## config.mk

```make
export PLATFORM = asap7
export DESIGN_NAME = ifetcher
export DESIGN_NICKNAME = d
export VERILOG_FILES = /design/src/rtl/ifetcher.sv
export SDC_FILE = /design/constraint.sdc
export NUM_CORES = 1
export LEC_CHECK = 0
export BUFFER_PORTS_ARGS = -buffer_cell BUFx2_ASAP7_75t_R
export CAP_MARGIN = 25
export CORE_MARGIN = 1
export CORE_UTILIZATION = 37
export CORNER = BC
export DETAILED_ROUTE_END_ITERATION = 10
export PLACE_DENSITY = 0.6
export SYNTH_ARGS = -nofsm -noshare
export SYNTH_HDL_FRONTEND = slang
export SYNTH_SLANG_ARGS = --single-unit
```

## constraint.sdc

```tcl
# times in ps, capacitances in fF
create_clock -name clk -period 336 [get_ports clk]
set_input_delay 33.6 -clock clk [delete_from_list [all_inputs] [get_ports clk]]
set_output_delay 33.6 -clock clk [all_outputs]
set_load 3 [all_outputs]
```

## src/rtl/ifetcher.sv

```systemverilog
// Instruction fetch stage: issues pc to the I-cache, predicts the next pc from the
// returned word, and hands instructions to decode with a one-entry stall buffer.
module ifetcher (
    input  logic        clk,
    input  logic        rst,
    input  logic        rdy,
    output logic        IC_addr_sgn,
    output logic [31:0] IC_addr,
    input  logic        IC_val_sgn,
    input  logic [31:0] IC_val,
    input  logic        ID_stall,
    output logic        ID_inst_sgn,
    output logic [31:0] ID_inst,
    output logic [31:0] ID_pc,
    output logic        ID_pred_jump,
    input  logic        ROB_clr,
    input  logic [31:0] ROB_pc
);
    localparam logic [1:0] S_FETCH = 2'd0;
    localparam logic [1:0] S_HOLD  = 2'd1;
    localparam logic [1:0] S_DROP  = 2'd2;

    localparam logic [6:0] OP_JAL    = 7'b1101111;
    localparam logic [6:0] OP_BRANCH = 7'b1100011;

    logic [1:0]  state;
    logic [31:0] pc;
    logic [31:0] hold_inst;
    logic [31:0] hold_pc;
    logic [31:0] hold_npc;
    logic        hold_pred;

    logic [31:0] j_imm;
    logic [31:0] b_imm;
    logic [31:0] npc;
    logic        pred;

    // Static prediction: JAL always taken, conditional branches taken only when backward.
    always_comb begin
        j_imm = {{11{IC_val[31]}}, IC_val[31], IC_val[19:12], IC_val[20], IC_val[30:21], 1'b0};
        b_imm = {{19{IC_val[31]}}, IC_val[31], IC_val[7], IC_val[30:25], IC_val[11:8], 1'b0};
        npc   = pc + 32'd4;
        pred  = 1'b0;
        if (IC_val[6:0] == OP_JAL) begin
            npc  = pc + j_imm;
            pred = 1'b1;
        end else if (IC_val[6:0] == OP_BRANCH && IC_val[31]) begin
            npc  = pc + b_imm;
            pred = 1'b1;
        end
    end

    assign IC_addr_sgn = (state == S_FETCH);
    assign IC_addr     = pc;

    always_ff @(posedge clk) begin
        if (rst) begin
            state        <= S_FETCH;
            pc           <= 32'd0;
            ID_inst_sgn  <= 1'b0;
            ID_inst      <= 32'd0;
            ID_pc        <= 32'd0;
            ID_pred_jump <= 1'b0;
            hold_inst    <= 32'd0;
            hold_pc      <= 32'd0;
            hold_npc     <= 32'd0;
            hold_pred    <= 1'b0;
        end else if (rdy) begin
            ID_inst_sgn <= 1'b0;
            if (ROB_clr) begin
                // Flush wins over any response or held word arriving this cycle.
                state     <= S_DROP;
                pc        <= ROB_pc;
                hold_inst <= 32'd0;
                hold_pc   <= 32'd0;
                hold_npc  <= 32'd0;
                hold_pred <= 1'b0;
            end else begin
                case (state)
                    S_FETCH: begin
                        if (IC_val_sgn && !ID_stall) begin
                            ID_inst_sgn  <= 1'b1;
                            ID_inst      <= IC_val;
                            ID_pc        <= pc;
                            ID_pred_jump <= pred;
                            pc           <= npc;
                        end else if (IC_val_sgn) begin
                            state     <= S_HOLD;
                            hold_inst <= IC_val;
                            hold_pc   <= pc;
                            hold_npc  <= npc;
                            hold_pred <= pred;
                        end
                    end
                    S_HOLD: begin
                        if (!ID_stall) begin
                            state        <= S_FETCH;
                            ID_inst_sgn  <= 1'b1;
                            ID_inst      <= hold_inst;
                            ID_pc        <= hold_pc;
                            ID_pred_jump <= hold_pred;
                            pc           <= hold_npc;
                        end
                    end
                    default: state <= S_FETCH;
                endcase
            end
        end
    end
endmodule

```

Word level (Yosys, flattened, before mapping)
Cells that the tools add are included.
{ "op_classes": {"reduce_logical": 12, "eq_ne": 10, "add_sub_neg": 3, "n_mux": 42, "bitwise": 1} }
{ "ops": {"columns": ["operator", "count"], "rows": [
  ["2-to-1 mux 32 bit", 21],
  ["one-hot mux 32 bit (2 select lines)", 3],
  ["adder 32 bit", 2],
  ["adder 32 x 3 -> 32 bit, second input constant", 1],
  ["== test 7 bit, second input constant", 2],
  ["AND reduction 4 bit", 3],
  ["2-to-1 mux 1 bit", 11],
  ["2-to-1 mux 2 bit", 4],
  ["inequality test 3 x 1 -> 1 bit, second input constant", 2],
  ["inequality test 3 bit, second input constant", 2],
  ["nonzero test 2 bit", 3],
  ["AND reduction 5 bit", 1],
  ["inequality test 2 bit, second input constant", 2],
  ["one-hot mux 1 bit (2 select lines)", 2],
  ["one-hot mux 2 bit (2 select lines)", 1],
  ["nonzero test 3 bit", 1],
  ["== test 2 x 1 -> 1 bit, second input constant", 1],
  ["logical AND 1 bit", 2],
  ["logical NOT 2 bit", 1],
  ["inequality test 2 x 1 -> 1 bit, second input constant", 1],
  ["logical NOT 1 bit", 1],
  ["inverter 1 bit", 1]
]} }
{ "word_totals": {"elab_cells": 78, "inputBits": 70, "ff_bits": 197, "output_inout_bits": 99} }

Logic depth before layout (Yosys ltp)
Gate-level depths: netlist of the first run.
{ "logic_depth": {"ltp_word": 8, "ltp_mapped": 13, "mapped_depth_nobuf": 13} }

Worst setup path before layout of the first run
OpenSTA, ideal clock, no wires.
{ "synth_timing": {"path_type": "register to register", "from": "register pc[5], in the netlist IC_addr[5]", "to": "register hold_npc[31]", "period_less_slack_ps": 338.2, "t_required_ps": 321.0, "setup_ps": 15.0, "arrival_ps": 323.2, "n_path_buf": 2, "path_stages_with_launch": 13, "path_slack_ps": -2.2, "path_cell_list": "DFFHQNx1 -> BUFx6f -> OR5x1 -> OR4x1 -> BUFx3 -> OR5x1 -> OR4x1 -> XNOR2x1 -> OA21x2 -> OA211x2 -> OR3x1 -> OAI22x1 -> AND2x2"} }
{ "synth_between": {"elab_chain_cells": 7, "word_cells_on_any_way": 9, "classes_between": "add/sub: 3; mux: 6"} }
{ "synth_rtl": {"columns": ["item", "line_no", "source"], "rows": [
  ["start: declaration", "27", "logic [31:0] pc;"],
  ["start signal: assignment", "73", "pc <= ROB_pc;"],
  ["start signal: assignment", "86", "pc <= npc;"],
  ["start signal: assignment", "102", "pc <= hold_npc;"],
  ["adder 32 x 3 -> 32 bit / adder 32 bit (equally long branches)", "42, 48", null],
  ["2-to-1 mux 32 bit", "47", "end else if (IC_val[6:0] == OP_BRANCH && IC_val[31]) begin"],
  ["2-to-1 mux 32 bit *", "44", "if (IC_val[6:0] == OP_JAL) begin"],
  ["2-to-1 mux 32 bit *", "87", "end else if (IC_val_sgn) begin"],
  ["2-to-1 mux 32 bit *", "81", "if (IC_val_sgn && !ID_stall) begin"],
  ["2-to-1 mux 32 bit *", "79", "case (state)"],
  ["2-to-1 mux 32 bit *", "70", "if (ROB_clr) begin"],
  ["end signal: assignment", "91", "hold_npc <= npc;"],
  ["end: declaration", "30", "logic [31:0] hold_npc;"]
]} }
Mark *: on every way between the ends. The rest lies on a longest branch, timed or not. The select of a mux whose other input is x is not followed.
A chain may end at the register's enable or synchronous reset.

Worst setup path after layout of the first run
{ "layout_timing": {"from": "register pc[2], in the netlist IC_addr[2]", "to": "register pc[31], in the netlist IC_addr[31]"} }
{ "layout_between": {"elab_chain_cells": 6, "word_cells_on_any_way": 8, "classes_between": "add/sub: 3; mux: 5"} }
{ "layout_rtl": {"columns": ["item", "line_no"], "rows": [
  ["adder 32 x 3 -> 32 bit / adder 32 bit (equally long branches)", "42, 48"],
  ["2-to-1 mux 32 bit", "47"],
  ["2-to-1 mux 32 bit *", "44"],
  ["2-to-1 mux 32 bit *", "81"],
  ["one-hot mux 32 bit (2 select lines) *", "79"],
  ["2-to-1 mux 32 bit *", "70"]
]} }
Marks and branches as above.

==> results of run 1 <==
-- Yosys cell counts (2+ instances only) --
cell type / count
AND3x1: 54
AO221x1: 16
OAI22x1: 79
AO222x2: 3
AO31x2: 11
BUFx2: 156
INVx1: 178
AO21x1: 165
OA31x2: 4
AO22x1: 19
NOR3x1: 6
OAI21x1: 24
AND5x1: 2
OR4x1: 11
NAND3x1: 8
AO211x2: 2
AOI22x1: 4
OR5x1: 4
MAJx2: 8
AND2x2: 162
AOI21x1: 20
XNOR2x2: 62
OR2x2: 24
AOI221x1: 2
NAND2x1: 76
AO32x1: 46
FAx1: 2
OR3x1: 50
OA22x2: 8
AOI211x1: 81
BUFx3: 4
OA21x2: 46
OA211x2: 111
NOR2x1: 35
AND4x1: 25
DFFHQNx1: 196
XOR2x2: 15
-- what timing repair did --
| action | 4_1_cts | 5_1_grt |
|---|---|---|
| gates resized for setup | 0 | 2 |
| hold buffers | 20 | 17 |
| endpoints found under the hold margin | 18 | 18 |
| setup buffers | 0 | 3 |
| endpoints found under the setup margin | 0 | 8 |
-- power groups by stage --
stage | Combinational, mW | Sequential [mW] | Clock (mW)
after detailed placement | 0.756 | 0.988 | 0
after global placement | 0.754 | 0.988 | 0
final | 0.776 | 0.960 | 0.980
after floorplan | 0.622 | 0.967 | 0
after CTS | 0.764 | 0.960 | 0.980
after global routing | 0.800 | 0.960 | 1.01
-- state kept, by name (all words and copies together), names as in the netlist --
signal,cells
hold_inst,32
state,2
hold_npc,31
hold_pc,32
ID_pred_jump,1
ID_inst,32
IC_addr,32
ID_pc,32
hold_pred,1
ID_inst_sgn,1
-- per-stage QoR --
stage	std cells	area (um^2)	total power, mW
2_1_floorplan	1724	213	1.59
3_3_place_gp	2003	228	1.74
3_5_place_dp	2003	228	1.74
4_1_cts	2055	238	2.70
5_1_grt	2075	239	2.77
6_report	2075	239	2.72
-- worst min-delay path: stages --
cell     delay (ps)
BUFx2            16
INVx1            14
OAI22x1           8
AND2x2           14
-- metal layers --
| metal | GRT usage (%) | up-vias | part of all wire [%] |
|---|---|---|---|
| M1 | - | 6482 | - |
| M5 | 2.55 | 0 | 2.7 |
| M3 | 21.9 | 1424 | 46 |
| M7 | 0 | - | 0 |
| M4 | 3.20 | 174 | 11 |
| M2 | 28.7 | 9933 | 40 |
| M6 | 0 | 0 | 0 |
-- worst paths after layout --
check / from / end / cells after the start
max: IC_addr[2] / IC_addr[31] / 10
min: IC_val[23] / hold_inst[23] / 4
max reg2reg: IC_addr[2] / IC_addr[31] / 10
min reg2reg: ID_inst[8] / ID_inst[8] / 1
-- logic make-up after synthesis --
family                     Yosys count
DFF                                196
AOI/OAI and AO/OA                  643
and+or+nand+nor                    457
xor gates and xnor gates            78
adders and majority gates           10
buffers and inverters              340
-- layout make-up --
| cell class | instances | area (um^2) |
|---|---|---|
| clock buffers | 19 | 5.77 |
| clock inverters | 13 | 2.60 |
| fillers | 2876 | 329 |
| inverters | 178 | 7.84 |
| multi-input cells | 1188 | 136 |
| flip-flops and latches | 196 | 57.2 |
| well taps | 176 | 5.13 |
| repair buffers | 305 | 24.9 |
==> results_dict.tcl, run 1 <==
set metrics [dict create \
    die_x_um 26.0 \
    slowest_stage "DFFHQNx1" \
    synth_warnings 1 \
    synth_area_leader_cell "DFFHQNx1" \
    antenna_cells 0 \
    p_seq_share_pct 35.4 \
    port_buffers 168 \
    max_freq_ghz 3.02 \
    areaGrowthSynthToFinish_pct 12.5 \
    clock_sinks 196 \
    reg2reg_slack_ps 5 \
    synthAdderAreaFrac_pct 0.686 \
    crit_fanout 4 \
    synth_comb_area_leader "compound AO/OA/AOI/OAI gates" \
    yosysTopAreaCellShare_pct 26.9 \
    globalRouteOverflowTotal 0 \
    synth_xor_area_share_pct 5.89 \
    slew_viol_final 0 \
    synthesis.nets 1796 \
    die-area_um2 674 \
    drive_gt1_share_pct 42.3 \
    routed-via-count 18000 \
    power.density_nw_per_um2 11400 \
    min_period_ps 331 \
    end_kind "register" \
    mostFrequentLayoutCells "205 x BUFx2, 195 x DFFHQNx1, 174 x INVx1, 165 x AO21x1, 162 x AND2x2" \
    start_util_pct 37.4 \
    synth-simple-area-share_pct 19.6 \
    wl_um 6670 \
    final_common_cell "BUFx2" \
    power_frac_clock_pct 36.1 \
    crit_arrival_ps 376 \
    m2_length_um 2650 \
    timing.final.crit_share_pct 98.6 \
    synth.area.top_cells "DFFHQNx1 27%, AO21x1 6.8%, AND2x2 6.7%" \
    ys.flop_type "DFFHQNx1" \
    first_global_vias 15700 \
    clk_latency_ps 78 \
    antenna_left 0 \
    yosysSeqAreaShare_pct 26.9 \
    p_sw_share_pct 33.1 \
    cp_top_family "simple AND/OR/NAND/NOR gates" \
    drc_errors 0 \
    wire_per_inst_um 3.21 \
    cts_tree "done" \
    internal_power_mw 1.82 \
    max_slew_margin_pct 47.1 \
    crit_chain "OR5x1 -> OR4x1 -> OR5x1 -> OR4x1 -> XNOR2x1 -> OA21x2 -> OA211x2 -> OR3x1 -> AO21x1 -> AOI211x1" \
    synth_compound_area_share_pct 37.6 \
    firstDrtPassIters 6 \
    start_kind "register" \
    p_switching_mw 0.899 \
    clock_skew_ps 24.0 \
    worst_pin_slew_ps 169 \
    max_stage_delay_ps 45 \
    async_flop_share_pct 0 \
    grtUsageTotal_pct 11.6 \
    synth.distinct_cells 42 \
    syn_inst 1724 \
    final.setup.tns_ps 0 \
    path_class "reg2reg" \
    synth.avg_cell_area_um2 0.123 \
    clk_pin_slew_ps 13 \
    row_count 88 \
    viasPerCell 8.68 \
    die_h_um 26.0 \
    rsz0062_at_grt "false" \
    critical_path_buf_inv_count 0 \
    place_ws_ps 18.8 \
    ir_worst_vdd_v 0.00539 \
    grt_start_max_net_pins 41 \
    finalWeightedCongestion 0.634 \
    finalSetupViolCount 0 \
    final_nets 1958 \
    leakage_nw 154 \
    route.m4.wl_um 760 \
    drt_iter0_drc 454 \
    comb_power_share_pct 28.6 \
    place_hpwl_um 5060 \
    postLayoutSetupSlackWorst_ps 4.65 \
    post-route-util_pct 42.1 \
    finalHoldViolCount 0 \
    syn_area_um2 213 \
    cts_buffers 17 \
    maxCapViolations 0 \
    required_ps 380 \
    io_pins 169 \
    hp-class "in2reg" \
    synth-seq-cells 196 \
    core_um2 568 \
    hold_ws_ps 0.655 \
    wl_m3_um 3070 \
    status "completed" \
    cts_root_buffer "BUFx8" \
    grt_pass1_wl_um 9590 \
    cts_buffer_depth 2 \
    cts_max_level 4 \
]
Note: power is estimated with default switching activity, not from simulation.
==> run 2, diff against run 1 <==
--- a/config.mk
+++ b/config.mk
@@ -5,6 +5,7 @@
 export SDC_FILE = /design/constraint.sdc
 export NUM_CORES = 1
 export LEC_CHECK = 0
+export ABC_AREA = 1
 export BUFFER_PORTS_ARGS = -buffer_cell BUFx2_ASAP7_75t_R
 export CAP_MARGIN = 25
 export CORE_MARGIN = 1
==> run 2 against run 1 <==
Net effect: combinational power grew 55%; final cell count is 24% higher; critical endpoint is now IC_addr[23]; sequential power is 3.0% higher.
==> results_dict.tcl, run 2 <==
set metrics [dict create \
    synthesis.nets 2214 \
    crit_arrival_ps 360 \
    ys_top_cells_by_count "319 x INVx1, 297 x NAND2x1, 197 x AOI21x1" \
    antenna_cells 0 \
    path_common_cell "NOR2x1" \
    ctsHoldBuffers 63 \
    start_kind "register" \
    rsz0062_at_grt "false" \
    drive_gt1_share_pct 34.1 \
    grt_pass1_wl_um 9800 \
    clock_sinks 196 \
    status "completed" \
    crit_fanout 8 \
    routed-via-count 19100 \
    die_h_um 27.3 \
    synth_warnings 1 \
    slowest_stage "DFFHQNx1" \
    timing.final.crit_share_pct 89.7 \
    power.density_nw_per_um2 12200 \
    final_common_cell "INVx1" \
    drt_iter0_drc 460 \
    cts_root_buffer "BUFx8" \
    cts_max_level 4 \
    cts_resized 0 \
    synth_area_leader_cell "DFFHQNx1" \
    slew_viol_final 0 \
    clk_latency_ps 71 \
    final.setup.tns_ps 0 \
    route.m4.wl_um 671 \
    viasPerCell 7.45 \
    leakage_nw 174 \
    post-cts-setup-buffer-count 0 \
    max_stage_delay_ps 65 \
    clk_pin_slew_ps 14 \
    mostFrequentLayoutCells "317 x INVx1, 297 x NAND2x1, 241 x BUFx2, 197 x AOI21x1, 196 x DFFHQNx1" \
    end_kind "register" \
    grtUsageTotal_pct 10.8 \
    syn_area_um2 238 \
    async_flop_share_pct 0 \
    drc_errors 0 \
    required_ps 395 \
    max_slew_margin_pct 16.9 \
    synth.distinct_cells 40 \
    row_count 93 \
    finalSetupViolCount 0 \
    worst_pin_slew_ps 266 \
    finalWeightedCongestion 0.628 \
    firstDrtPassIters 4 \
    place_hpwl_um 5270 \
    core_um2 635 \
    yosysSeqAreaShare_pct 24.1 \
    synth-seq-cells 196 \
    min_period_ps 301 \
    wl_m3_um 3170 \
    io_pins 169 \
    areaGrowthSynthToFinish_pct 11.6 \
    port_buffers 168 \
    cts_buffer_depth 2 \
    start_util_pct 37.4 \
    die_x_um 27.3 \
    wl_um 6680 \
    finalHoldViolCount 0 \
    yosysTopAreaCellShare_pct 24.1 \
    synth.avg_cell_area_um2 0.111 \
    syn_inst 2142 \
    synth.area.top_cells "DFFHQNx1 24%, NAND2x1 11%, AOI21x1 9.7%" \
    maxCapViolations 0 \
    first_global_vias 16800 \
    hp-class "in2reg" \
    fin_total_pwr_mw 3.24 \
    path_class "reg2reg" \
    ir_worst_vdd_v 0.00687 \
    antenna_left 0 \
    die-area_um2 747 \
    yosysMostFrequentCell "INVx1" \
    ys.flop_type "DFFHQNx1" \
    wire_per_inst_um 2.60 \
    cts_tree "done" \
    m2_length_um 2650 \
    cts_buffers 17 \
    globalRouteOverflowTotal 0 \
    max_freq_ghz 3.32 \
    grt_start_max_net_pins 80 \
    crit_chain "INVx4 -> AND2x2 -> NAND2x2 -> NOR2x2 -> NAND2x2 -> NOR2x1 -> NAND2x1 -> NOR2x1 -> NOR2x1 -> NOR2x1 -> AOI21x1 -> OAI21x1 -> OAI21x1 -> AOI21x1" \
    final_nets 2389 \
    clock_skew_ps 13.9 \
]
## run 2: changes by cell type after synthesis, sizes merged, moves of 44 or more
cell,delta
NOR2,+113
OA21,+92
OAI22,-75
OAI21,+126
AO21,-49
AOI211,-80
OA211,-44
XOR2,+49
INV,+159
OR3,-48
NAND2,+231
AOI21,+177
## run 2: final cells by class
class | count | area, um^2
Fill cell | 3304 | 369
Inverter | 337 | 15.1
Clock inverter | 9 | 1.85
Timing Repair Buffer | 299 | 23.4
Sequential cell | 196 | 57.2
Multi-Input combinational cell | 1466 | 154
Clock buffer | 23 | 7.00
Tap cell | 233 | 6.79
## run 2: final timing paths
| kind | start | end | slack (ps) | depth (start not counted) |
|---|---|---|---|---|
| hold / removal | ROB_pc[14] | IC_addr[14] | 3 | 5 |
| hold reg to reg | hold_npc[24] | hold_npc[24] | 49 | 3 |
| setup reg to reg | IC_addr[4] | IC_addr[23] | 35 | 14 |
| setup / recovery | IC_addr[4] | IC_addr[23] | 35 | 14 |
## run 2: cell families (layout without fill, tap and decap cells)
family                     count (synthesis)  after routing  synth area share, %
AOI/OAI and AO/OA                        723            723                 33.3
and+or+nand+nor                          655            655                 25.4
buffers and inverters                    480            668                 11.2
DFF                                      196            196                 24.1
xor gates and xnor gates                  86             86                 5.81
adders and majority gates                  2              2                0.172
## run 2: worst max-delay path, delay by kind of cell (launching register included)
kind	cells	cell delay, ps
compound gates	4	47
buf+inv	1	18
flops	1	65
simple gates	9	155
## run 2: layer usage
| layer | share of wire, % | vias to the layer above | track usage (%) |
|---|---|---|---|
| M1 | - | 7281 | - |
| M2 | 40 | 10500 | 25.7 |
| M6 | 0 | 0 | 0 |
| M4 | 10 | 136 | 2.96 |
| M7 | 0 | - | 0 |
| M5 | 2.8 | 0 | 2.34 |
| M3 | 47 | 1156 | 21.3 |
## run 2: power by group
part	internal (mW)	switching [mW]	total, mW
Clock	0.634	0.416	1.05
Sequential	0.942	0.0466	0.989
Combinational	0.474	0.725	1.20
## run 2: metrics by stage
| stage | hold slack [ps] | area, um^2 | util [%] | worst slack (ps) | instances |
|---|---|---|---|---|---|
| global placement | 47.8 | 251 | 39.6 | 42.6 | 2460 |
| finish | 2.68 | 265 | 41.8 | 34.7 | 2563 |
| detailed placement | 48.2 | 251 | 39.6 | 39.9 | 2460 |
| floorplan | 38.9 | 238 | - | 61.9 | 2142 |
| CTS | 0.120 | 265 | 41.7 | 39.6 | 2555 |
| global route | 1.01 | 265 | 41.8 | 26.3 | 2563 |
==> run 3, diff against run 2 <==
--- a/config.mk
+++ b/config.mk
@@ -12,7 +12,7 @@
 export CORE_UTILIZATION = 37
 export CORNER = BC
 export DETAILED_ROUTE_END_ITERATION = 10
-export PLACE_DENSITY = 0.6
+export PLACE_DENSITY = 0.62
 export SYNTH_ARGS = -nofsm -noshare
 export SYNTH_HDL_FRONTEND = slang
 export SYNTH_SLANG_ARGS = --single-unit
==> run 3 against run 2 <==
Net effect: critical path depth rose by 1; combinational power barely moved; sequential power barely moved; power fell by 1.1%; critical path type unchanged; critical endpoint is now hold_npc[23].
==> results_dict.tcl, run 3 (synthesized netlist as in run 2, its figures left out) <==
set metrics [dict create \
    status "completed" \
    max_slew_margin_pct 11.0 \
    grt_start_max_net_pins 80 \
    die_h_um 27.3 \
    antenna_cells 0 \
    place_ws_ps 34.4 \
    min_from "ROB_pc[20]" \
    clk_pin_slew_ps 13 \
    timing.final.crit_share_pct 92.3 \
    cp.depth 15 \
    n_fill_cell 3297 \
    reg2regPathDepth 15 \
    finalHoldViolCount 0 \
    post-route-util_pct 41.6 \
    post_dp_cell_area_um2 250 \
    max_stage_delay_ps 46 \
    hp-class "in2reg" \
    path_common_cell "NAND2x1" \
    finalWeightedCongestion 0.626 \
    min_period_ps 310 \
    final_area_um2 264 \
    die_x_um 27.3 \
    routed-via-count 19000 \
    multi_input_comb_area_um2 154 \
    start_kind "register" \
    viasPerCell 7.46 \
    hold_path_end "IC_addr[20]" \
    first_global_vias 17000 \
    cts_buffers 17 \
    fin_total_pwr_mw 3.20 \
    areaGrowthSynthToFinish_pct 11.1 \
    mostFrequentLayoutCells "317 x INVx1, 297 x NAND2x1, 235 x BUFx2, 197 x AOI21x1, 196 x DFFHQNx1" \
    clock_skew_ps 8.04 \
    end_kind "register" \
    cts_buffer_depth 2 \
    path_class "reg2reg" \
    core_um2 635 \
    slowest_stage "DFFHQNx1" \
    ff_latch_area_um2 57.2 \
    crit_arrival_ps 359 \
    grtUsageTotal_pct 10.7 \
    rsz0062_at_grt "false" \
    wl_um 6610 \
    wire_per_inst_um 2.59 \
    final.setup.tns_ps 0 \
    io_pins 169 \
    power.density_nw_per_um2 12100 \
    postLayoutSetupSlackWorst_ps 25.8 \
    finalSetupViolCount 0 \
    grtUsagem4_pct 2.96 \
    required_ps 385 \
    final_cells 2551 \
    maxCapViolations 0 \
    use_m2_pct 25.3 \
    r2r-end "hold_npc[23]" \
    drive_gt1_share_pct 33.7 \
    cts_tree "done" \
    leakage_nw 173 \
    hold_ws_ps 1.53 \
    max_freq_ghz 3.22 \
    final_common_cell "INVx1" \
    ir_worst_vdd_v 0.00648 \
    globalRouteOverflowTotal 0 \
    cts_max_level 4 \
    cp_top_family "simple AND/OR/NAND/NOR gates" \
    start_util_pct 37.4 \
    final_nets 2377 \
    crit_fanout 6 \
    firstDrtPassIters 4 \
    worst_pin_slew_ps 285 \
    globalRoutem3Util_pct 21.1 \
    port_buffers 168 \
    drt_iter0_drc 329 \
    row_count 93 \
    reg2reg_from "IC_addr[1]" \
    grt_pass1_wl_um 9770 \
    slew_viol_final 0 \
    clock_sinks 196 \
    place_hpwl_um 5130 \
    crit_chain "INVx2 -> NAND2x1 -> INVx1 -> FAx1 -> NOR2x1 -> NAND2x1 -> AOI21x1 -> NAND2x1 -> NAND2x1 -> AND2x2 -> OAI21x1 -> AOI21x1 -> OAI21x1 -> NAND2x1 -> AOI21x1" \
    dp_cells 2453 \
    busiest_layer "M2" \
    critical_path_buf_inv_count 2 \
    hold_path_depth 4 \
    clk_latency_ps 66 \
    cts_root_buffer "BUFx8" \
    die-area_um2 747 \
    drc_errors 0 \
    antenna_left 0 \
    reg2reg_slack_ps 26 \
]
run 3: tightest hold or removal path, delay by kind of cell:
family	cells	cell delay [ps]
AOI/OAI and AO/OA	2	19
buffers and inverters	2	24
run 3: power breakdown:
part / leakage, nW / switching [mW] / internal, mW
clock: 7.64 / 0.423 / 0.595
sequential: 32.1 / 0.0473 / 0.942
combinational: 133 / 0.722 / 0.471
total: 173 / 1.19 / 2.01
run 3: routing by layer:
layer | wire, um | vias up
M7 | 0 | -
M6 | 0 | 0
M5 | 181 | 0
M4 | 663 | 153
M3 | 3140 | 1103
M2 | 2620 | 10500
M1 | - | 7257
run 3: cell type report:
type                    instances  area share, %
repair buffers                287           8.49
multi-input cells            1466           58.3
clock buffers                  22           2.50
well taps                     233           2.58
clock inverters                10          0.752
flip-flops and latches        196           21.7
inverters                     337           5.71
run 3: how the worst max path moves through the flow:
stage,startpoint,end
2_1_floorplan,IC_addr[1],IC_addr[21]
3_3_place_gp,IC_addr[1],IC_addr[21]
3_5_place_dp,IC_addr[1],IC_addr[21]
4_1_cts,IC_addr[1],IC_addr[23]
5_1_grt,IC_addr[1],hold_npc[23]
6_report,IC_addr[1],hold_npc[23]
run 3: what timing repair did:
| action | in CTS | in global routing |
|---|---|---|
| hold endpoints to repair | 39 | 2 |
| hold buffers | 64 | 2 |
| setup buffers | 0 | 0 |
| gates resized for setup | 0 | 0 |
| setup endpoints to repair | 0 | 0 |
